Note: the PDK is modified. The flow below ran on IHP SG13G2 with a modified .lib file, in which the cells' delays, pin capacitances and power were randomly rescaled. The results are therefore not those of the original IHP SG13G2. The other PDK files (.lef, .gds, wire RC) are unchanged.

==> config.mk <==
export PLATFORM = ihp-sg13g2
export DESIGN_NAME = mul8_err_monitor
export DESIGN_NICKNAME = d
export VERILOG_FILES = /design/src/rtl/mul8_err_monitor.sv
export SDC_FILE = /design/constraint.sdc
export NUM_CORES = 1
export LEC_CHECK = 0
export ABC_AREA = 1
export ABC_CLOCK_PERIOD_IN_PS = 8500
export CORE_ASPECT_RATIO = 1.75
export CORE_MARGIN = 22
export CORE_UTILIZATION = 51
export CTS_BUF_LIST = sg13g2_buf_8
export CTS_CLUSTER_SIZE = 8
export DETAILED_ROUTE_END_ITERATION = 10
export DONT_BUFFER_PORTS = 1
export GPL_TIMING_DRIVEN = 0
export LIB_FILES = /design/modified/sg13g2_stdcell_typ_1p20V_25C.lib
export PLACE_DENSITY = 0.73
export SETUP_SLACK_MARGIN = 0.2
export SLEW_MARGIN = 20
export SYNTH_ARGS = -nofsm -noshare
export SYNTH_HDL_FRONTEND = slang
export SYNTH_SLANG_ARGS = --single-unit
export TNS_END_PERCENT = 20
==> constraint.sdc <==
create_clock -name clk -period 8.5 [get_ports clk]
set_input_delay 0 -clock clk [delete_from_list [all_inputs] [get_ports clk]]
set_output_delay 0 -clock clk [all_outputs]
set_load 0.03 [all_outputs]
==> src/rtl/mul8_err_monitor.sv <==
// Error-statistics stage for 8x8 approximate multipliers: computes the exact product of each sample and accumulates SAE, WCE and the error count over a window.
// Ports: clk/rst, start/window_len, in_valid/in_ready/in_a/in_b/in_prod, busy, res_valid/res_ack, res_sum_err/res_sat/res_max_err/res_max_a/res_max_b/res_err_cnt.
module mul8_err_monitor #(
  parameter int CNT_W = 16,
  parameter int SUM_W = 32
) (
  input  logic             clk,
  input  logic             rst,
  input  logic             start,
  input  logic [CNT_W-1:0] window_len,
  input  logic             in_valid,
  output logic             in_ready,
  input  logic [7:0]       in_a,
  input  logic [7:0]       in_b,
  input  logic [15:0]      in_prod,
  output logic             busy,
  output logic             res_valid,
  input  logic             res_ack,
  output logic [SUM_W-1:0] res_sum_err,
  output logic             res_sat,
  output logic [15:0]      res_max_err,
  output logic [7:0]       res_max_a,
  output logic [7:0]       res_max_b,
  output logic [CNT_W-1:0] res_err_cnt
);

  // Accumulation width is wide enough for one full 16-bit error plus a carry,
  // even when SUM_W is narrower than the error itself.
  localparam int AW = ((SUM_W > 16) ? SUM_W : 16) + 1;

  typedef enum logic [1:0] {
    S_IDLE,
    S_RUN,
    S_DRAIN,
    S_DONE
  } state_t;

  state_t r_state;
  state_t w_next;

  logic [CNT_W-1:0] r_len;
  logic [CNT_W-1:0] r_cnt;
  logic [CNT_W-1:0] w_cnt_inc;
  logic             w_start;
  logic             w_accept;

  logic        r_v1;
  logic [7:0]  r_a1;
  logic [7:0]  r_b1;
  logic [15:0] r_p1;
  logic [15:0] w_exact;
  logic [15:0] w_err;

  logic        r_v2;
  logic [7:0]  r_a2;
  logic [7:0]  r_b2;
  logic [15:0] r_err2;

  logic [SUM_W-1:0] r_sum;
  logic             r_sat;
  logic [15:0]      r_max;
  logic [7:0]       r_max_a;
  logic [7:0]       r_max_b;
  logic [CNT_W-1:0] r_err_cnt;
  logic [AW-1:0]    w_sum_ext;
  logic             w_ovf;

  assign w_start   = start && (r_state == S_IDLE);
  assign w_accept  = in_valid && in_ready;
  assign w_cnt_inc = r_cnt + 1'b1;

  always_comb begin
    w_next    = r_state;
    in_ready  = 1'b0;
    busy      = 1'b0;
    res_valid = 1'b0;
    unique case (r_state)
      S_IDLE: begin
        if (start)
          w_next = (window_len == '0) ? S_DONE : S_RUN;
      end
      S_RUN: begin
        busy     = 1'b1;
        in_ready = (r_cnt < r_len);
        if (w_accept && (w_cnt_inc == r_len))
          w_next = S_DRAIN;
      end
      S_DRAIN: begin
        busy = 1'b1;
        if (!r_v1 && !r_v2)
          w_next = S_DONE;
      end
      S_DONE: begin
        res_valid = 1'b1;
        if (res_ack)
          w_next = S_IDLE;
      end
      default: w_next = S_IDLE;
    endcase
  end

  always_ff @(posedge clk or posedge rst) begin
    if (rst) begin
      r_state <= S_IDLE;
      r_len   <= '0;
      r_cnt   <= '0;
    end else begin
      r_state <= w_next;
      if (w_start) begin
        r_len <= window_len;
        r_cnt <= '0;
      end else if (w_accept) begin
        r_cnt <= w_cnt_inc;
      end
    end
  end

  assign w_exact = {8'd0, r_a1} * {8'd0, r_b1};
  assign w_err   = (r_p1 >= w_exact) ? (r_p1 - w_exact) : (w_exact - r_p1);

  always_ff @(posedge clk or posedge rst) begin
    if (rst) begin
      r_v1   <= 1'b0;
      r_a1   <= '0;
      r_b1   <= '0;
      r_p1   <= '0;
      r_v2   <= 1'b0;
      r_a2   <= '0;
      r_b2   <= '0;
      r_err2 <= '0;
    end else begin
      r_v1 <= w_accept;
      if (w_accept) begin
        r_a1 <= in_a;
        r_b1 <= in_b;
        r_p1 <= in_prod;
      end
      r_v2 <= r_v1;
      if (r_v1) begin
        r_a2   <= r_a1;
        r_b2   <= r_b1;
        r_err2 <= w_err;
      end
    end
  end

  assign w_sum_ext = AW'(r_sum) + AW'(r_err2);
  assign w_ovf     = |(w_sum_ext >> SUM_W);

  always_ff @(posedge clk or posedge rst) begin
    if (rst) begin
      r_sum     <= '0;
      r_sat     <= 1'b0;
      r_max     <= '0;
      r_max_a   <= '0;
      r_max_b   <= '0;
      r_err_cnt <= '0;
    end else if (w_start) begin
      r_sum     <= '0;
      r_sat     <= 1'b0;
      r_max     <= '0;
      r_max_a   <= '0;
      r_max_b   <= '0;
      r_err_cnt <= '0;
    end else if (r_v2) begin
      r_sum <= w_ovf ? '1 : w_sum_ext[SUM_W-1:0];
      r_sat <= r_sat | w_ovf;
      // strict compare: ties keep the operands of the earliest sample
      if (r_err2 > r_max) begin
        r_max   <= r_err2;
        r_max_a <= r_a2;
        r_max_b <= r_b2;
      end
      if (r_err2 != 16'd0)
        r_err_cnt <= r_err_cnt + 1'b1;
    end
  end

  assign res_sum_err = r_sum;
  assign res_sat     = r_sat;
  assign res_max_err = r_max;
  assign res_max_a   = r_max_a;
  assign res_max_b   = r_max_b;
  assign res_err_cnt = r_err_cnt;

endmodule
==> ihp-sg13g2_excerpts/config.mk <==
# From ihp-sg13g2/config.mk (excerpt)
# The design's config.mk overrides what is set with ?=.
export DONT_USE_CELLS += \
sg13g2_lgcp_1 \
sg13g2_sighold \
sg13g2_slgcp_1 \
sg13g2_dfrbp_2
export IO_PLACER_V ?= Metal2
export IO_PLACER_H ?= Metal3
export CORE_MARGIN ?= 17.5
export PLACE_DENSITY ?= 0.65
export MIN_ROUTING_LAYER    ?= Metal2
export MAX_ROUTING_LAYER    ?= Metal5
==> ihp-sg13g2_excerpts/tech.lef <==
# From ihp-sg13g2/lef/sg13g2_tech.lef (excerpt)
LAYER Metal1
  TYPE ROUTING ;
  DIRECTION HORIZONTAL ;
  PITCH 0.42 ;
  WIDTH 0.16 ;
END Metal1
LAYER Metal2
  TYPE ROUTING ;
  DIRECTION VERTICAL ;
  PITCH 0.48 ;
  WIDTH 0.20 ;
END Metal2
LAYER Metal3
  TYPE ROUTING ;
  DIRECTION HORIZONTAL ;
  PITCH 0.42 ;
  WIDTH 0.20 ;
END Metal3
LAYER Metal4
  TYPE ROUTING ;
  DIRECTION VERTICAL ;
  PITCH 0.48 ;
  WIDTH 0.20 ;
END Metal4
LAYER Metal5
  TYPE ROUTING ;
  DIRECTION HORIZONTAL ;
  PITCH 0.42 ;
  WIDTH 0.20 ;
END Metal5
# From ihp-sg13g2/lef/sg13g2_stdcell.lef (excerpt)
SITE CoreSite
  CLASS CORE ;
  SIZE 0.48 BY 3.78 ;
END CoreSite
==> ihp-sg13g2_excerpts/setRC.tcl <==
# From ihp-sg13g2/setRC.tcl (excerpt)
# kohm/um and pF/um, for estimates until the routed wires are extracted.
set_layer_rc -layer Metal2 -resistance 2.53519E-03 -capacitance 1.69121E-04
set_layer_rc -layer Metal3 -resistance 1.54329E-03 -capacitance 1.82832E-04
set_layer_rc -layer Metal4 -resistance 6.31424E-04 -capacitance 1.66454E-04
set_layer_rc -layer Metal5 -resistance 6.84051E-04 -capacitance 8.57431E-05
set_wire_rc -signal -resistance 2.07259E-03 -capacitance 1.73072E-04
set_wire_rc -clock -resistance 2.48603E-03 -capacitance 1.44812E-04
==> ihp-sg13g2_excerpts/modified/cells.lib <==
/* modified .lib (not the original values) */
/* Excerpt of the modified library that the flow read. It holds, for a selection of cell families,
   the type with the most instances after synthesis of run 1. Some cells of the worst setup path
   after layout of run 1 are included. Some of that path's arcs have their delay table, with only
   the index points near the path's slews and loads. Where several tables fit an arc's edges, the
   slowest sets its delay; tables that set no delay on this path are left out. Further tables are
   examples, with their first few index points only. Everything else is left out. */
/* /design/modified/sg13g2_stdcell_typ_1p20V_25C.lib (modified) */
library (sg13g2_stdcell_typ_1p20V_25C) {
  delay_model : table_lookup;
  capacitive_load_unit (1,pf);
  leakage_power_unit : "1pW";
  time_unit : "1ns";
  voltage_unit : "1V";
  nom_voltage : 1.2;
  power_lut_template (POWER_7x7ds1) {
    variable_1 : input_transition_time;
    variable_2 : total_output_net_capacitance;
  }
  lu_table_template (TIMING_DELAY_7x7ds1) {
    variable_1 : input_net_transition;
    variable_2 : total_output_net_capacitance;
  }
  power_lut_template (passive_POWER_7x1ds1) {
    variable_1 : input_transition_time;
  }
  cell (sg13g2_a21oi_1) {
    area : 9.072;
    cell_leakage_power : 159.123;
    pin (Y) {
      direction : "output";
      function : "!((A1*A2)+B1)";
      timing () {
        related_pin : "A1";
        timing_sense : negative_unate;
        timing_type : combinational;
        cell_rise (TIMING_DELAY_7x7ds1) {
          index_1 ("0.0186, 0.0966, 0.174");
          index_2 ("0.001, 0.0234");
          values ( \
            "0.0750563, 0.285925", \
            "0.116236, 0.337859", \
            "0.138779, 0.381523" \
          );
        }
      }
    }
    pin (A1) {
      direction : "input";
      capacitance : 0.0029235;
      rise_capacitance : 0.00289634;
      fall_capacitance : 0.00295066;
    }
    pin (A2) {
      direction : "input";
      capacitance : 0.00295801;
      rise_capacitance : 0.00300295;
      fall_capacitance : 0.00291307;
    }
    pin (B1) {
      direction : "input";
      capacitance : 0.00279194;
      rise_capacitance : 0.00286034;
      fall_capacitance : 0.00272356;
    }
  }
  cell (sg13g2_and2_1) {
    area : 9.072;
    cell_leakage_power : 147.243;
    pin (X) {
      direction : "output";
      function : "(A*B)";
      timing () {
        related_pin : "A";
        timing_sense : positive_unate;
        timing_type : combinational;
        cell_rise (TIMING_DELAY_7x7ds1) {
          index_1 ("0.0966, 0.174");
          index_2 ("0.001, 0.0234");
          values ( \
            "0.137882, 0.235543", \
            "0.167455, 0.266273" \
          );
        }
      }
    }
    pin (A) {
      direction : "input";
      capacitance : 0.00292394;
      rise_capacitance : 0.00292603;
      fall_capacitance : 0.00292185;
    }
    pin (B) {
      direction : "input";
      capacitance : 0.00291654;
      rise_capacitance : 0.00297792;
      fall_capacitance : 0.00285515;
    }
  }
  cell (sg13g2_buf_1) {
    area : 7.2576;
    cell_leakage_power : 126.865;
    pin (X) {
      direction : "output";
      function : "A";
    }
    pin (A) {
      direction : "input";
      capacitance : 0.00217285;
      rise_capacitance : 0.00220102;
      fall_capacitance : 0.00214469;
    }
  }
  cell (sg13g2_buf_16) {
    area : 45.36;
    pin (X) {
      direction : "output";
      function : "A";
      timing () {
        related_pin : "A";
        timing_sense : positive_unate;
        timing_type : combinational;
        cell_rise (TIMING_DELAY_7x7ds1) {
          index_1 ("0.0186, 0.0966, 0.174");
          index_2 ("0.001, 0.3744, 0.624");
          values ( \
            "0.0744396, 0.172823, 0.231424", \
            "0.124501, 0.224472, 0.28295", \
            "0.156975, 0.259627, 0.317845" \
          );
        }
      }
    }
    pin (A) {
      direction : "input";
      capacitance : 0.0163679;
      rise_capacitance : 0.0166424;
      fall_capacitance : 0.0160934;
    }
  }
  cell (sg13g2_dfrbpq_1) {
    area : 48.9888;
    cell_leakage_power : 862.772;
    pin (Q) {
      direction : "output";
      function : "IQ";
      timing () {
        related_pin : "CLK";
        timing_sense : non_unate;
        timing_type : rising_edge;
        cell_rise (TIMING_DELAY_7x7ds1) {
          index_1 ("0.0186, 0.0966");
          index_2 ("0.001, 0.0234, 0.039");
          values ( \
            "0.229779, 0.325687, 0.389362", \
            "0.285008, 0.381762, 0.445607" \
          );
        }
      }
    }
    pin (CLK) {
      direction : "input";
      capacitance : 0.00326822;
      rise_capacitance : 0.00350383;
      fall_capacitance : 0.00299334;
      internal_power () {
        rise_power (passive_POWER_7x1ds1) {
          index_1 ("0.0186, 0.0966, 0.174");
          values ( \
            "0.0111573, 0.0107671, 0.0107938" \
          );
        }
      }
    }
    pin (D) {
      direction : "input";
      capacitance : 0.00167515;
      rise_capacitance : 0.00166325;
      fall_capacitance : 0.00168707;
    }
    pin (RESET_B) {
      direction : "input";
      capacitance : 0.00600226;
      rise_capacitance : 0.00601398;
      fall_capacitance : 0.00599249;
    }
    ff (IQ,IQN) {
      clear : "RESET_B'";
      clocked_on : "CLK";
      next_state : "D";
    }
  }
  cell (sg13g2_inv_1) {
    area : 5.4432;
    cell_leakage_power : 85.6844;
    pin (Y) {
      direction : "output";
      function : "!(A)";
      timing () {
        related_pin : "A";
        timing_sense : negative_unate;
        timing_type : combinational;
        cell_rise (TIMING_DELAY_7x7ds1) {
          index_1 ("0.0186, 0.0966");
          index_2 ("0.001, 0.0234, 0.039");
          values ( \
            "0.0333148, 0.137533, 0.207582", \
            "0.0645301, 0.206354, 0.279194" \
          );
        }
      }
    }
    pin (A) {
      direction : "input";
      capacitance : 0.00289612;
      rise_capacitance : 0.00294839;
      fall_capacitance : 0.00284387;
    }
  }
  cell (sg13g2_mux2_1) {
    area : 18.144;
    cell_leakage_power : 280.826;
    pin (X) {
      direction : "output";
      function : "(!S*A0)+(S*A1)";
      timing () {
        related_pin : "S";
        timing_sense : negative_unate;
        timing_type : combinational;
        when : "(A0 * !A1)";
        cell_fall (TIMING_DELAY_7x7ds1) {
          index_1 ("0.174, 0.3294");
          index_2 ("0.001, 0.0234");
          values ( \
            "0.237717, 0.318758", \
            "0.275252, 0.356408" \
          );
        }
      }
    }
    pin (A0) {
      direction : "input";
      capacitance : 0.00266933;
      rise_capacitance : 0.00271009;
      fall_capacitance : 0.00262856;
    }
    pin (A1) {
      direction : "input";
      capacitance : 0.00276923;
      rise_capacitance : 0.00280982;
      fall_capacitance : 0.00272863;
    }
    pin (S) {
      direction : "input";
      capacitance : 0.0048483;
      rise_capacitance : 0.00489273;
      fall_capacitance : 0.00480387;
    }
  }
  cell (sg13g2_nand2_1) {
    area : 7.2576;
    cell_leakage_power : 88.5577;
    pin (Y) {
      direction : "output";
      function : "!(A*B)";
      internal_power () {
        related_pin : "B";
        rise_power (POWER_7x7ds1) {
          index_1 ("0.0186, 0.0966");
          index_2 ("0.001, 0.0234");
          values ( \
            "0.00239769, 0.00257904", \
            "0.00221017, 0.00241171" \
          );
        }
      }
    }
    pin (A) {
      direction : "input";
      capacitance : 0.00415574;
      rise_capacitance : 0.0042158;
      fall_capacitance : 0.00409568;
    }
    pin (B) {
      direction : "input";
      capacitance : 0.00428849;
      rise_capacitance : 0.00445828;
      fall_capacitance : 0.00411869;
    }
  }
  cell (sg13g2_nand2_2) {
    area : 10.8864;
    pin (Y) {
      direction : "output";
      function : "!(A*B)";
      timing () {
        related_pin : "B";
        timing_sense : negative_unate;
        timing_type : combinational;
        cell_fall (TIMING_DELAY_7x7ds1) {
          index_1 ("0.3294, 0.6408");
          index_2 ("0.001, 0.0468");
          values ( \
            "0.0909352, 0.263641", \
            "0.113515, 0.347859" \
          );
        }
      }
    }
    pin (A) {
      direction : "input";
      capacitance : 0.00805193;
      rise_capacitance : 0.00818528;
      fall_capacitance : 0.0079186;
    }
    pin (B) {
      direction : "input";
      capacitance : 0.00822691;
      rise_capacitance : 0.00857133;
      fall_capacitance : 0.00788249;
    }
  }
  cell (sg13g2_nor2_1) {
    area : 7.2576;
    cell_leakage_power : 97.8497;
    pin (Y) {
      direction : "output";
      function : "!(A+B)";
      internal_power () {
        related_pin : "B";
        rise_power (POWER_7x7ds1) {
          index_1 ("0.0186, 0.0966");
          index_2 ("0.001, 0.0234, 0.039");
          values ( \
            "0.00349966, 0.00415423, 0.00415816", \
            "0.00336897, 0.00375739, 0.00381304" \
          );
        }
      }
    }
    pin (A) {
      direction : "input";
      capacitance : 0.0035576;
      rise_capacitance : 0.00352425;
      fall_capacitance : 0.00359094;
    }
    pin (B) {
      direction : "input";
      capacitance : 0.0034153;
      rise_capacitance : 0.00350154;
      fall_capacitance : 0.00332905;
    }
  }
  cell (sg13g2_nor3_2) {
    area : 16.3296;
    pin (Y) {
      direction : "output";
      function : "!(A+B+C)";
      timing () {
        related_pin : "B";
        timing_sense : negative_unate;
        timing_type : combinational;
        cell_fall (TIMING_DELAY_7x7ds1) {
          index_1 ("0.0186, 0.0966, 0.174");
          index_2 ("0.001, 0.0468");
          values ( \
            "0.0254763, 0.077457", \
            "0.0519522, 0.123391", \
            "0.0667347, 0.158462" \
          );
        }
      }
    }
    pin (A) {
      direction : "input";
      capacitance : 0.00673884;
      rise_capacitance : 0.00666187;
      fall_capacitance : 0.0068158;
    }
    pin (B) {
      direction : "input";
      capacitance : 0.00672961;
      rise_capacitance : 0.00672768;
      fall_capacitance : 0.00673152;
    }
    pin (C) {
      direction : "input";
      capacitance : 0.00651906;
      rise_capacitance : 0.00671949;
      fall_capacitance : 0.00631863;
    }
  }
  cell (sg13g2_o21ai_1) {
    area : 9.072;
    cell_leakage_power : 169.698;
    pin (Y) {
      direction : "output";
      function : "!((A1+A2)*B1)";
      timing () {
        related_pin : "A1";
        timing_sense : negative_unate;
        timing_type : combinational;
        cell_rise (TIMING_DELAY_7x7ds1) {
          index_1 ("0.0186, 0.0966, 0.174");
          index_2 ("0.001, 0.0234");
          values ( \
            "0.0715204, 0.239281", \
            "0.102023, 0.273954", \
            "0.121856, 0.303629" \
          );
        }
      }
    }
    pin (A1) {
      direction : "input";
      capacitance : 0.00320297;
      rise_capacitance : 0.00329097;
      fall_capacitance : 0.00311497;
    }
    pin (A2) {
      direction : "input";
      capacitance : 0.00317357;
      rise_capacitance : 0.00335116;
      fall_capacitance : 0.00299598;
    }
    pin (B1) {
      direction : "input";
      capacitance : 0.00304915;
      rise_capacitance : 0.00313464;
      fall_capacitance : 0.00296366;
    }
  }
  cell (sg13g2_or2_1) {
    area : 9.072;
    cell_leakage_power : 186.13;
    pin (X) {
      direction : "output";
      function : "(A+B)";
      timing () {
        related_pin : "A";
        timing_sense : positive_unate;
        timing_type : combinational;
        cell_rise (TIMING_DELAY_7x7ds1) {
          index_1 ("0.0186, 0.0966, 0.174");
          index_2 ("0.001, 0.0234, 0.039");
          values ( \
            "0.082859, 0.179841, 0.243688", \
            "0.13749, 0.235241, 0.299166", \
            "0.172721, 0.27175, 0.335614" \
          );
        }
      }
    }
    pin (A) {
      direction : "input";
      capacitance : 0.00306125;
      rise_capacitance : 0.00304953;
      fall_capacitance : 0.00307296;
    }
    pin (B) {
      direction : "input";
      capacitance : 0.00284843;
      rise_capacitance : 0.00291271;
      fall_capacitance : 0.00278413;
    }
  }
  cell (sg13g2_xnor2_1) {
    area : 14.5152;
    cell_leakage_power : 200.61;
    pin (Y) {
      direction : "output";
      function : "!(A^B)";
    }
    pin (A) {
      direction : "input";
      capacitance : 0.00668993;
      rise_capacitance : 0.00672943;
      fall_capacitance : 0.00665043;
    }
    pin (B) {
      direction : "input";
      capacitance : 0.00605509;
      rise_capacitance : 0.00608044;
      fall_capacitance : 0.00602974;
    }
  }
  cell (sg13g2_xor2_1) {
    area : 14.5152;
    pin (X) {
      direction : "output";
      function : "(A^B)";
      timing () {
        related_pin : "B";
        timing_sense : positive_unate;
        timing_type : combinational;
        when : "!A";
        cell_rise (TIMING_DELAY_7x7ds1) {
          index_1 ("0.0966, 0.174, 0.3294");
          index_2 ("0.001, 0.0234, 0.039");
          values ( \
            "0.163511, 0.364727, 0.502747", \
            "0.196301, 0.397634, 0.535637", \
            "0.244712, 0.44654, 0.584872" \
          );
        }
      }
      timing () {
        related_pin : "B";
        timing_sense : non_unate;
        timing_type : combinational;
        cell_rise (TIMING_DELAY_7x7ds1) {
          index_1 ("0.0186, 0.0966, 0.174, 0.3294");
          index_2 ("0.001, 0.0234, 0.039");
          values ( \
            "0.0775917, 0.282, 0.420879", \
            "0.118131, 0.331559, 0.471125", \
            "0.141319, 0.373361, 0.514657", \
            "0.169572, 0.447251, 0.597783" \
          );
        }
      }
    }
    pin (A) {
      direction : "input";
      capacitance : 0.00683687;
      rise_capacitance : 0.00691824;
      fall_capacitance : 0.00675549;
    }
    pin (B) {
      direction : "input";
      capacitance : 0.00611138;
      rise_capacitance : 0.00620796;
      fall_capacitance : 0.0060148;
    }
  }
}
Results with the modified .lib:
# Word-level counts from Yosys, hierarchy flattened
# Cells that the tools add are included.
[totals]
word_cells = 81
ff_bits = 181
in_bits = 53
output_inout_bits = 84
[op_classes]
n_addsub = 5
magnitude_cmp = 3
n_mux = 29
eq_ne = 8
bitwise_logic = 1
multipliers = 1
n_reduce_logical = 17
[op_table]
columns = ["cell", "n"]
rows = [
  ["16-bit two-way mux", 9],
  ["32-bit two-way mux", 3],
  ["8-bit two-way mux", 6],
  ["32-bit by 16-bit adder with 33-bit output", 1],
  ["16-bit by 1-bit adder with 16-bit output, second input constant", 2],
  ["16-bit subtractor", 2],
  ["16-bit == test", 1],
  ["16-bit >= comparator", 1],
  ["16-bit greater-than comparator", 1],
  ["16-bit logical NOT", 1],
  ["16-bit less-than comparator", 1],
  ["8-bit by 8-bit multiplier with 16-bit output", 1],
  ["16-bit nonzero test", 1],
  ["2-bit two-way mux", 5],
  ["2-bit inequality test, second input constant", 4],
  ["2-bit one-hot mux with 4 select lines", 1],
  ["2-bit nonzero test", 4],
  ["1-bit two-way mux", 5],
  ["2-bit == test, second input constant", 2],
  ["1-bit logical AND", 4],
  ["2-bit AND reduction", 2],
  ["4-bit AND reduction", 1],
  ["2-bit by 1-bit == test with 1-bit output, second input constant", 1],
  ["1-bit logical NOT", 2],
  ["3 further kinds", 3],
]

# Logic depth before layout (Yosys ltp)
# Gate-level depths: netlist of run 1.
[logic_depth]
depth_word = 6
mapped_depth = 50
depth_no_buf = 48

# Least setup slack after synthesis of run 1
# Ideal clock, no wire load.
[synth_timing]
path_type = "flip-flop to flip-flop"
startpoint = "register r_b1[6]"
endpoint = "register r_err2[14]"
period_less_slack_ns = 4.264
path_buffers = 5
path_stages_with_launch = 32
slack_ns = 4.236
arrival_time_ns = 4.090
required_time_ns = 8.326
setup_time_ns = 0.174
path_cell_list = "dfrbpq_1 buf_16 nand2_2 xor2_1 xnor2_1 xnor2_1 xnor2_1 xnor2_1 xor2_1 and2_1 buf_8 nor3_2 nor2_2 nand2_2 nor3_2 nor3_1 o21ai_1 buf_4 nand2_2 nor2_2 nor2b_2 nor2b_2 nor2b_2 nor2b_2 nor2b_2 buf_16 buf_16 mux2_1 nor2_2 nor2_2 nor3_2 nor2b_2"
[synth_between]
elab_chain_len = 3
elab_cells_between_ends = 5
classes_between = "2 x add/sub; 1 x mul; 1 x order compare; 1 x mux"
[synth_lines]
columns = ["element", "line", "text"]
rows = [
  ["start: declaration", "49", "logic [7:0] r_b1;"],
  ["start signal: assignment", "135", "r_b1 <= in_b;"],
  ["8-bit by 8-bit multiplier with 16-bit output (*)", "118", "assign w_exact = {8'd0, r_a1} * {8'd0, r_b1};"],
  ["16-bit subtractor or 16-bit >= comparator (tied branches)", "119", "assign w_err = (r_p1 >= w_exact) ? (r_p1 - w_exact) : (w_exact - r_p1);"],
  ["16-bit two-way mux (*)", "119", ""],
  ["end signal: assignment", "142", "r_err2 <= w_err;"],
  ["end: declaration", "57", "logic [15:0] r_err2;"],
]
# Mark *: on every way between the ends. The rest lies on a longest branch, timed or not.
# A chain may end at the register's enable or synchronous reset.

# Worst setup path in the final report of run 1
[layout_timing]
startpoint = "register r_b1[6]"
endpoint = "register r_err2[12]"
# The elaborated chain is that of the path after synthesis.

# Use of the excerpt's cells after synthesis of run 1
[synth_cells_by_type]
columns = ["cell", "n", "area_um2"]
rows = [
  ["nor2_1", 327, 2373.2],
  ["nand2_1", 273, 1981.3],
  ["inv_1", 241, 1311.8],
  ["o21ai_1", 212, 1923.3],
  ["dfrbpq_1", 181, 8867.0],
  ["buf_1", 52, 377.4],
  ["a21oi_1", 47, 426.4],
  ["xnor2_1", 45, 653.2],
  ["xor2_1", 30, 435.5],
  ["nor3_2", 29, 473.6],
  ["nand2_2", 22, 239.5],
  ["mux2_1", 13, 235.9],
  ["and2_1", 9, 81.6],
  ["or2_1", 6, 54.4],
  ["buf_16", 4, 181.4],
  ["other types (21)", 386, 4001.7],
  ["total", 1877, 23617.2],
]

# Slew, load and delay along the final worst setup path of run 1
# Extracted parasitics: loads include the wires, and delays are computed at the effective capacitance, not at the whole load.
[layout_path_start]
path_type = "flip-flop to flip-flop"
launch_clk_at_ns = 0.4406
[layout_arcs]
columns = ["cell", "pins", "edges", "wire_delay_in_ns", "input_slew_ns", "load_pF", "cell_delay_ns"]
rows = [
  ["dfrbpq_1", "CLK -> Q", "rise -> rise", 0.0000, 0.0457, 0.0173, 0.3190],
  ["buf_16", "A -> X", "rise -> rise", 0.0001, 0.1150, 0.0203, 0.1374],
  ["buf_1", "A -> X", "rise -> rise", 0.0001, 0.0315, 0.0813, 0.3741],
  ["nand2_2", "B -> Y", "rise -> fall", 0.0006, 0.4439, 0.0124, 0.1479],
  ["xor2_1", "B -> X", "fall -> rise", 0.0001, 0.0986, 0.0132, 0.2350],
  ["xnor2_1", "B -> Y", "rise -> rise", 0.0001, 0.2062, 0.0142, 0.3001],
  ["xnor2_1", "B -> Y", "rise -> rise", 0.0002, 0.2544, 0.0119, 0.2946],
  ["xnor2_1", "B -> Y", "rise -> rise", 0.0001, 0.2482, 0.0125, 0.2986],
  ["xnor2_1", "B -> Y", "rise -> rise", 0.0002, 0.2457, 0.0108, 0.2772],
  ["xor2_1", "B -> X", "rise -> rise", 0.0000, 0.2323, 0.0078, 0.2756],
  ["and2_1", "A -> X", "rise -> rise", 0.0001, 0.1541, 0.0090, 0.1950],
  ["buf_8", "A -> X", "rise -> rise", 0.0000, 0.0721, 0.0190, 0.1182],
  ["[... 9 more ...]", "--", "--", "--", "--", "--", "--"],
  ["nor2b_2", "B_N -> Y", "rise -> rise", 0.0000, 0.0606, 0.0080, 0.1173],
  ["nor2b_2", "A -> Y", "rise -> fall", 0.0000, 0.0553, 0.0094, 0.0409],
  ["nor2b_2", "A -> Y", "fall -> rise", 0.0001, 0.0325, 0.0082, 0.0550],
  ["nor2b_2", "A -> Y", "rise -> fall", 0.0001, 0.0509, 0.0397, 0.0821],
  ["nor2b_2", "A -> Y", "fall -> rise", 0.0017, 0.0760, 0.0173, 0.0962],
  ["buf_16", "A -> X", "rise -> rise", 0.0001, 0.0915, 0.0872, 0.1440],
  ["buf_16", "A -> X", "rise -> rise", 0.0003, 0.0492, 0.0329, 0.1024],
  ["buf_1", "A -> X", "rise -> rise", 0.0004, 0.0310, 0.0594, 0.2934],
  ["mux2_1", "S -> X", "rise -> fall", 0.0016, 0.3271, 0.0096, 0.3057],
  ["nor3_1", "B -> Y", "fall -> rise", 0.0001, 0.0653, 0.0085, 0.1506],
  ["nor3_2", "B -> Y", "rise -> fall", 0.0001, 0.1439, 0.0159, 0.0881],
  ["nor2_2", "B -> Y", "fall -> rise", 0.0004, 0.0717, 0.0026, 0.0494],
]
[layout_path_end]
arrival_time_ns = 5.8866
required_time_ns = 8.7608
slack_ns = 2.8741

Results with the modified .lib:
==> results of run 1 <==
final timing paths:
path	from	to	slack (ps)	cells past startpoint
max	r_b1[6]	r_err2[12]	2870	32
min	start	res_err_cnt[2]	80	4
max reg2reg	r_b1[6]	r_err2[12]	2870	32
min reg2reg	r_v1	r_v2	340	0
max in group asynchronous	rst	r_err2[4]	6610	7
min in group asynchronous	rst	r_len[13]	360	3
layout by cell type, fill, tap and decap left out, types with 2 or more instances in the layout:
cell,synthesis,layout
nor3_1,79,79
nand3_1,29,29
or2_1,6,6
and2_1,9,9
nand4_1,7,7
inv_2,21,21
nand2_2,22,22
xor2_1,30,30
buf_2,19,19
buf_8,12,61
a221oi_1,7,7
mux2_1,13,13
a22oi_1,23,23
nor4_1,15,15
buf_1,52,121
nand3b_1,2,2
inv_4,3,3
nand2_1,273,273
xnor2_1,45,45
buf_16,4,4
nor2b_1,58,58
a21oi_1,47,47
o21ai_1,212,212
inv_1,241,252
nor2_1,327,327
nor2_2,35,35
buf_4,5,5
nor3_2,29,29
a21oi_2,6,6
dlygate4sd3_1,0,51
nor2b_2,25,25
dfrbpq_1,181,181
nand2b_1,36,36
timing repair:
item,CTS,global route
endpoints found under the setup margin,0,0
resized for setup,0,0
hold buffers,51,0
hold endpoints to repair,51,0
cell type report:
class / instances / area (um^2)
Sequential cell: 181 / 8870
Fill cell: 2554 / 19800
Clock buffer: 49 / 1160
Multi-Input combinational cell: 1338 / 12100
Clock inverter: 11 / 59.9
Timing Repair Buffer: 120 / 1330
Inverter: 266 / 1520
Buffer: 92 / 1090
sequential cells by signal, summed over array words and instances (netlist names):
| name | flops |
|---|---|
| res_sum_err | 32 |
| r_p1 | 16 |
| r_err2 | 16 |
| res_max_err | 16 |
| r_state | 2 |
| r_v1 | 1 |
| r_b1 | 8 |
| res_max_b | 8 |
| res_max_a | 8 |
| r_v2 | 1 |
| r_a1 | 8 |
| r_cnt | 16 |
| res_sat | 1 |
| r_len | 16 |
| r_b2 | 8 |
| r_a2 | 8 |
| res_err_cnt | 16 |
metrics by stage:
step	setup WS (ps)	instance area (um^2)	setup TNS [ps]
after floorplan	1920	23600	0
after global placement	-215	23600	-28970
after detailed placement	2980	24100	0
after CTS	2930	26200	0
after global routing	2470	26200	0
final	2870	26200	0
power by group:
part,switching (uW),internal [uW]
combinational,845,808
clock,273,717
sequential,262,1450
routing by layer:
layer	track usage [%]	up-vias
Metal3	13.2	442
Metal5	0	-
Metal2	28.5	5552
Metal1	-	6405
Metal4	0.453	2
kinds of logic (layout without fill, tap and decap cells):
kind of cell              count (synthesis)  count (layout)
buffers and inverters                   358             538
muxes                                    13              13
and+or+nand+nor                         954             954
AOI/OAI and AO/OA                       296             296
DFF                                     181             181
xor gates and xnor gates                 75              75
critical path, delay by kind of cell, from the launching register on:
kind	cells	cell delay [ps]
XOR/XNOR	6	1690
multiplexers	1	310
AND/OR/NAND/NOR	17	1660
flip-flops	1	320
AO/OA/AOI/OAI	1	120
buffers and inverters	7	1340
==> metrics.md, run 1 <==
| Metric | Value |
|---|---|
| Mapped Cells | `1877` |
| Hold Path Class | `in -> reg` |
| Syn_nets | `1930` |
| Share of the yosys chip area belonging to registers | `37.5%` |
| Slew margin rel. | `78.9%` |
| Most frequent cell after synthesis | `nor2_1` |
| Residual DRC | `0` |
| Failing checks | `fanout limit` |
| Die Wd | `207 um` |
| Worst-skew pair later-pin latency | `450 ps` |
| Synth Register Bits | `181` |
| Antenna diodes | `0` |
| CTS Root Cell | `buf_8` |
| PwrDens | `167 nW/um^2` |
| Avg Cell Area, Syn | `12.6 um^2` |
| Slew @ Worst Pin | `530 ps` |
| Power Total | `4360 uW` |
| CTS tree | `done` |
| Initial Util | `51.3%` |
| Height of the die | `329 um` |
| Antenna-violating nets left | `0` |
| Max Fclk | `0.178 GHz` |
| Metal3 Wirelength | `19100 um` |
| Post-synth top area share | `37.5%` |
| Post-CTS Setup Bufs | `0` |
| CP Data Arrival Time | `5890 ps` |
| Vias in the first global route | `11400` |
| CTS sink cnt | `181` |
| Row cnt | `75` |
| Final slew viol count | `0` |
| DRT iter0 DRCs | `727` |
| Total Nets Final | `2101` |
| Final Non-Filler Cells | `2057` |
| Largest net degree at the start of global routing | `17` |
| Dpl cells | `1946` |
| Compound-Gate Fraction of Synth Area | `11.9%` |
| First-pass GRT wire length | `78400 um` |
| P&R area growth vs syn | `10.8%` |
| CORE AREA | `46000 um^2` |
| Routed Metal4 length | `3580 um` |
| Hold WS | `78.2 ps` |
| Critical Path RT | `8760 ps` |
| Final setup fails | `0` |
| Final Hold Viols | `0` |
| Wire length on Metal2 | `29300 um` |
| Ys flop type | `dfrbpq_1` |
| Via count | `12400` |
| YS warnings | `1` |
| Status | `finished with violations` |
| Post-Syn Area | `23600 um^2` |
| First-pass DRT Iterations | `5` |
| Crit-path most repeated cell | `nor2b_2` |
| Initial antenna violation count | `0` |
| Count of different cell masters after synthesis | `36` |
| Crit-path slowest cell | `buf_1` |
| HPWL after detailed placement | `42500 um` |
| Post-synth top cells | `327 x nor2_1, 273 x nand2_1, 241 x inv_1` |
| Total grt overflow | `0` |
| Max-cap violations | `0` |
| Tap cell count | `0` |
| Fraction of layout cells with a size suffix above 1 | `11.3%` |
| GRT Util Overall | `10.1%` |
| # IOs | `137` |
| Final worst-path cycle share | `66.2%` |
| RSZ-0062 raised after global routing | `false` |
| Top cells by area, synth | `dfrbpq_1 38%, nor2_1 10%, nand2_1 8.4%` |
| Setup crit end kind | `flip-flop` |
| Drt total wl | `51900 um` |
| Max-fanout violation count | `1` |
| Clk buf depth | `3` |
| Worst vdd ir | `2.76 mV` |
| Area of the die | `67900 um^2` |
| TritonCTS buffer count | `49` |
| Leakage | `2.44 uW` |
| Area share of and/or/nand/nor cells after synthesis | `34.0%` |
| Post-synthesis xor/xnor area fraction | `4.61%` |
| DR top layer | `Metal5` |
| CP max FO | `8` |
| Wire per inst | `25.3 um` |
| Vias/cell | `6.03` |
| Critical path's largest stage delay | `370 ps` |
| Max H-tree Level | `5` |
| Worst-case clock skew | `17.8 ps` |
| GP Congestion | `0.503` |
| Nature of the critical path startpoint | `flip-flop` |
| Port buffer count | `0` |
| Mux share of post-synthesis cell area | `0.999%` |
| Crit path kind | `reg -> reg` |
| Finished Core Util | `56.9%` |
| Clock transition at the registers of the reported paths | `50 ps` |
| Post-synth top area cell | `dfrbpq_1` |
| Final min period | `5630 ps` |
| Main combinational cell family by area after synthesis | `simple AND/OR/NAND/NOR gates` |
Power figures use the tool's default switching activity.
==> run 2: changes to the inputs <==
Settings changed: ABC_CLOCK_PERIOD_IN_PS 8500 to 5320.
Clock period 8.5 ns to 5.32 ns, I/O delays scaled along.
Results with the modified .lib:
==> run 2 against run 1 <==
The run still ends with fanout limit unresolved. Fmax rose by 13%. Sequential share of layout area fell by 0.99 points. Worst hold slack got worse by 2.5 ps. Global-route usage fell by 0.11 points. Clock-buffer cell count did not move. Sequential cell count did not move. Combinational power rose by 72%. Largest power group is now combinational cells. Clock power rose by 59%. Critical path depth rose by 2. Critical endpoint is now res_sum_err[16].
==> metrics.md, run 2 (synthesis gave the netlist of run 1 again) <==
| Metric | Value |
|---|---|
| Clock transition at the registers of the reported paths | `40 ps (about the same)` |
| Fraction of layout cells with a size suffix above 1 | `12.8% (+1.6 points)` |
| Tap cell count | `0 (unchanged)` |
| Comb pwr share | `39.6% (+1.6 points)` |
| CP max FO | `8 (unchanged)` |
| Failing checks | `fanout limit` |
| Clk network pwr share | `22.1% (-0.7 points)` |
| CP Data Arrival Time | `5230 ps (-660 ps)` |
| HPWL after detailed placement | `42200 um (-0.59%)` |
| Initial Util | `51.3% (unchanged)` |
| Fillers | `2558 (+0.16%)` |
| Sw Pwr | `2250 uW (+63%)` |
| Max reg flops | `32 (unchanged)` |
| GR Metal3 Demand/Resource | `13.0% (-0.27 points)` |
| Area of the die | `67900 um^2 (unchanged)` |
| Die Wd | `207 um (unchanged)` |
| First-pass DRT Iterations | `5 (unchanged)` |
| Drt total wl | `53000 um (+2.0%)` |
| Setup crit end kind | `flip-flop` |
| Vias/cell | `5.98 (-0.80%)` |
| First-pass GRT wire length | `77500 um (-1.1%)` |
| Via count | `12700 (+2.5%)` |
| Critical Path RT | `5580 ps (-3180 ps)` |
| Finished Core Util | `58.7% (+1.8 points)` |
| Leakage | `2.35 uW (-3.8%)` |
| Place WS | `-263 ps (-3240 ps)` |
| CP delay by family, top | `simple AND/OR/NAND/NOR gates` |
| Slew margin rel. | `78.6% (-0.30 points)` |
| Register area | `8870 um^2 (about the same)` |
| Status | `finished with violations` |
| Nature of the critical path startpoint | `flip-flop` |
| Metal2 Usage GRT | `28.2% (-0.26 points)` |
| Vias in the first global route | `11400 (-0.28%)` |
| Crit-path most repeated cell | `nor3_2` |
| P&R area growth vs syn | `14.2%` |
| Max H-tree Level | `5 (unchanged)` |
| Port buffer count | `0 (unchanged)` |
| RSZ-0062 raised after global routing | `true` |
| Initial antenna violation count | `0 (unchanged)` |
| CTS sink cnt | `181 (unchanged)` |
| GRT Util Overall | `10.0% (-0.11 points)` |
| Height of the die | `329 um (unchanged)` |
| TritonCTS buffer count | `49 (unchanged)` |
| Critical path's largest stage delay | `380 ps (about the same)` |
| Sequential share of power | `38.3% (-1.0 points)` |
| Final min period | `4970 ps (-655 ps)` |
| Hold Path Class | `in -> async` |
| Largest net degree at the start of global routing | `17 (unchanged)` |
| # IOs | `137 (unchanged)` |
| Commonest non-fill, non-tap cell in the layout | `nor2_1` |
| Max-fanout violation count | `1 (unchanged)` |
| Switching share of power | `31.5% (-0.15 points)` |
| Worst vdd ir | `8.16 mV (+200%)` |
| CORE AREA | `46000 um^2 (unchanged)` |
| Final Cell Area | `27000 um^2 (+3.1%)` |
| DP Area | `24100 um^2 (about the same)` |
| Wire per inst | `24.9 um (-1.3%)` |
| Final setup fails | `0 (unchanged)` |
| Final Hold Viols | `0 (unchanged)` |
| Max-cap violations | `0 (unchanged)` |
| PwrDens | `265 nW/um^2 (+59%)` |
| Max Fclk | `0.201 GHz (+13%)` |
| Total grt overflow | `0 (unchanged)` |
| Antenna-violating nets left | `0 (unchanged)` |
| Setup tns final | `0 ps (unchanged)` |
| GRT busiest layer | `Metal2` |
| Antenna diodes | `0 (unchanged)` |
| Worst-skew pair later-pin latency | `440 ps (about the same)` |
| Total Nets Final | `2169 (+3.2%)` |
| Most frequent cells in the layout | `318 x nor2_1, 268 x nand2_1, 249 x inv_1` |
| Clk buf depth | `3 (unchanged)` |
| DRT iter0 DRCs | `776 (+6.7%)` |
| Crit path kind | `reg -> reg` |
| Crit-path slowest cell | `dfrbpq_2` |
| WP buf/inv | `8 (+1)` |
| Setup ws final | `349 ps (-2520 ps)` |
| Multi-input gate area | `12300 um^2 (+0.93%)` |
| Row cnt | `75 (unchanged)` |
| Worst-case clock skew | `11.9 ps (-5.92 ps)` |
| Final worst-path cycle share | `93.4% (+27 points)` |
| Residual DRC | `0 (unchanged)` |
| Internal | `4890 uW (+64%)` |
| Final slew viol count | `0 (unchanged)` |
| Slew @ Worst Pin | `537 ps (+7.60 ps)` |
| Power Total | `7150 uW (+64%)` |
| GP Congestion | `0.504 (+0.12%)` |
| Metal4 Use GR | `0.531% (+0.078 points)` |
| CTS Root Cell | `buf_8` |
| CTS tree | `done` |
-- run 2: cell count changes in the layout (fill, tap and decap cells not counted), sizes merged --
cell  delta
buf     +68
-- run 2: final timing paths --
path	start	endpoint	slack [ps]	depth (start not counted)
min reg2reg	r_v1	r_v2	340	0
min in group clk	start	r_len[14]	80	5
max reg2reg	res_sum_err[1]	res_sum_err[16]	350	34
max in group asynchronous	rst	res_err_cnt[11]	3920	5
min	rst	r_len[14]	80	2
max	res_sum_err[1]	res_sum_err[16]	350	34
-- run 2: layout make-up --
cell class | instances | area share [%]
clock inverters | 11 | 0.222
plain buffers | 92 | 4.16
flip-flops and latches | 181 | 32.9
inverters | 266 | 5.66
clock buffers | 49 | 4.28
multi-input cells | 1338 | 45.4
repair buffers | 188 | 7.34
-- run 2: worst register-to-register path: cells and delay by family, from the launching register on --
kind                   cells  stage delay (ps)
buffers and inverters      8              960
XOR/XNOR                   1              280
AO/OA/AOI/OAI              6              990
AND/OR/NAND/NOR           19             2160
flip-flops                 1              380
-- run 2: what timing repair did --
item                                    CTS  global route
endpoints found under the setup margin   31            31
hold endpoints to repair                 51             0
hold buffers                             51             0
resized for setup                         9            47
pin swaps                                11            56
setup buffers                             7            63
-- run 2: layer usage --
metal | wire (um) | vias to the layer above | share of wire, %
Metal2 | 29700 | 5671 | 56
Metal4 | 4150 | 2 | 7.8
Metal5 | 2 | - | 0.0038
Metal3 | 19200 | 494 | 36
Metal1 | - | 6542 | -
-- run 2: power groups by stage --
stage | clock network, uW | registers (uW) | logic (uW)
floorplan | 0 | 2690 | 2180
global placement | 0 | 2790 | 2470
detailed placement | 0 | 2770 | 2570
CTS | 1590 | 2750 | 2630
global route | 1650 | 2780 | 3060
finish | 1580 | 2730 | 2830
-- run 2: through the flow --
step,instances,hold slack [ps]
after detailed placement,1944,128
after CTS,2062,58.1
after floorplan,1877,124
final,2125,75.7
after global routing,2125,62.3
after global placement,1877,126
==> run 3: changes to the inputs <==
Settings changed: ABC_CLOCK_PERIOD_IN_PS 5320 to 5090.
Clock period 5.32 ns to 5.09 ns, I/O delays scaled along.
Results with the modified .lib:
==> run 3 against run 2 <==
The flow still finishes with violations (fanout limit). Critical path depth unchanged. Clock-buffer cell count unchanged. Non-clock buffer count up 13. Via count up 0.37%. Combinational power up 7.4%. Die area unchanged. Clock power up 4%. Clock skew down 0.75 ps. Cell count up 0.61%. Register-to-register slack worse by 240 ps. Sequential share of layout area down 0.27 points. Sequential cell count unchanged. Critical endpoint is now res_sum_err[12]. Largest power group unchanged.
==> metrics.md, run 3 (synthesis gave the netlist of run 1 again) <==
| Metric | Value |
|---|---|
| Max-fanout violation count | `1 (unchanged)` |
| Critical path's largest stage delay | `380 ps (about the same)` |
| Initial antenna violation count | `0 (unchanged)` |
| CTS sink cnt | `181 (unchanged)` |
| Setup tns final | `0 ps (unchanged)` |
| Initial Util | `51.3% (unchanged)` |
| Largest net degree at the start of global routing | `17 (unchanged)` |
| Wire per inst | `24.9 um (-0.27%)` |
| Max reg flops | `32 (unchanged)` |
| Nature of the critical path startpoint | `flip-flop` |
| CTS Root Cell | `buf_8` |
| GRT Util Overall | `10.0% (+0.039 points)` |
| PwrDens | `278 nW/um^2 (+4.7%)` |
| Max-cap violations | `0 (unchanged)` |
| Tap cell count | `0 (unchanged)` |
| Max H-tree Level | `5 (unchanged)` |
| Antenna-violating nets left | `0 (unchanged)` |
| CP max FO | `8 (unchanged)` |
| Hold WS | `67.7 ps (-7.99 ps)` |
| Status | `finished with violations` |
| Die Wd | `207 um (unchanged)` |
| Leakage | `2.33 uW (-0.83%)` |
| P&R area growth vs syn | `15.2%` |
| CP Data Arrival Time | `5230 ps (about the same)` |
| Area of the die | `67900 um^2 (unchanged)` |
| Crit-path most repeated cell | `nor3_2` |
| HPWL after detailed placement | `42200 um (unchanged)` |
| # IOs | `137 (unchanged)` |
| Final setup fails | `0 (unchanged)` |
| RSZ-0062 raised after global routing | `true` |
| Most frequent cells in the layout | `314 x nor2_1, 267 x nand2_1, 250 x inv_1` |
| Fraction of layout cells with a size suffix above 1 | `13.5% (+0.62 points)` |
| Setup crit end kind | `flip-flop` |
| GP Congestion | `0.504 (unchanged)` |
| Hold Path Class | `in -> async` |
| Final Hold Viols | `0 (unchanged)` |
| WP buf/inv | `8 (unchanged)` |
| Worst-skew pair later-pin latency | `440 ps (about the same)` |
| Max Fclk | `0.201 GHz (-0.11%)` |
| Final worst-path cycle share | `97.8% (+4.3 points)` |
| DRT iter0 DRCs | `791 (+1.9%)` |
| Clk buf depth | `3 (unchanged)` |
| Row cnt | `75 (unchanged)` |
| Total Nets Final | `2182 (+0.60%)` |
| Height of the die | `329 um (unchanged)` |
| Vias/cell | `5.97 (-0.24%)` |
| First-pass DRT Iterations | `5 (unchanged)` |
| Port buffer count | `0 (unchanged)` |
| Clock transition at the registers of the reported paths | `40 ps (about the same)` |
| Final slew viol count | `0 (unchanged)` |
| CP delay by family, top | `simple AND/OR/NAND/NOR gates` |
| Antenna diodes | `0 (unchanged)` |
| Commonest non-fill, non-tap cell in the layout | `nor2_1` |
| Slew margin rel. | `78.6% (about the same)` |
| Worst vdd ir | `9.32 mV (+14%)` |
| Residual DRC | `0 (unchanged)` |
| Crit-path slowest cell | `dfrbpq_2` |
| Worst-case clock skew | `11.1 ps (-0.752 ps)` |
| Final min period | `4980 ps (+5.65 ps)` |
| Slew @ Worst Pin | `537 ps (+0.00834 ps)` |
| Vias in the first global route | `11400 (+0.21%)` |
| Crit path kind | `reg -> reg` |
| CTS tree | `done` |
| Drt total wl | `53200 um (+0.34%)` |
| First-pass GRT wire length | `77800 um (+0.33%)` |
| Total grt overflow | `0 (unchanged)` |
| Failing checks | `fanout limit` |
| CORE AREA | `46000 um^2 (unchanged)` |
| Critical Path RT | `5350 ps (-230 ps)` |
| Via count | `12800 (+0.37%)` |
| TritonCTS buffer count | `49 (unchanged)` |
run 3: cell types whose count changed in the layout (fill, tap and decap cells not counted), sizes merged:
cell	delta
buf	+13
run 3: layer usage:
| metal | vias to the layer above | wire (um) | track usage (%) |
|---|---|---|---|
| Metal2 | 5683 | 29900 | 28.4 |
| Metal3 | 492 | 19200 | 13.0 |
| Metal1 | 6578 | - | - |
| Metal5 | - | 26 | 0 |
| Metal4 | 3 | 4010 | 0.525 |
run 3: power by group:
part           switching, uW  internal (uW)
clock network            455           1200
logic                   1490           1550
registers                437           2420
run 3: worst paths after layout:
check | from | to | slack (ps) | cells past startpoint
setup / recovery | res_sum_err[1] | res_sum_err[12] | 110 | 34
hold / removal | rst | r_len[14] | 70 | 2
setup reg to reg | res_sum_err[1] | res_sum_err[12] | 110 | 34
hold reg to reg | r_v1 | r_v2 | 340 | 0
max in group asynchronous | rst | res_err_cnt[11] | 3720 | 5
min in group clk | start | r_len[14] | 70 | 5
run 3: area by class of cell:
cell class                 instances  area (um^2)
clock inverter                    11         59.9
fill                            2537        18800
buffer                            92         1120
sequential                       181         8870
multi-input combinational       1338        12300
inverter                         266         1530
timing repair buffer             201         2150
clock buffer                      49         1160
run 3: per-stage QoR:
stage | total power, uW | worst slack, ps | instances | utilization, % | instance area (um^2)
6_report | 7550 | 114 | 2138 | 59.1 | 27200
5_1_grt | 7900 | -119 | 2138 | 59.1 | 27200
4_1_cts | 7330 | 167 | 2071 | 57.3 | 26400
3_5_place_dp | 5580 | -493 | 1944 | 52.4 | 24100
3_3_place_gp | 5490 | 267 | 1877 | 51.4 | 23600
2_1_floorplan | 5080 | 826 | 1877 | - | 23600
run 3: timing repair:
| item | in CTS | in global routing |
|---|---|---|
| gates resized for setup | 20 | 52 |
| setup endpoints to repair | 33 | 42 |
| endpoints found under the hold margin | 51 | 0 |
| setup buffers | 16 | 67 |
| pin swaps | 21 | 63 |
| hold buffers | 51 | 0 |
run 3: worst reg2reg max path: cells and delay by family, from the launching register on:
family,cells,stage delay [ps]
AO/OA/AOI/OAI,6,990
flip-flops,1,380
AND/OR/NAND/NOR,19,2160
buffers and inverters,8,960
XOR/XNOR,1,280
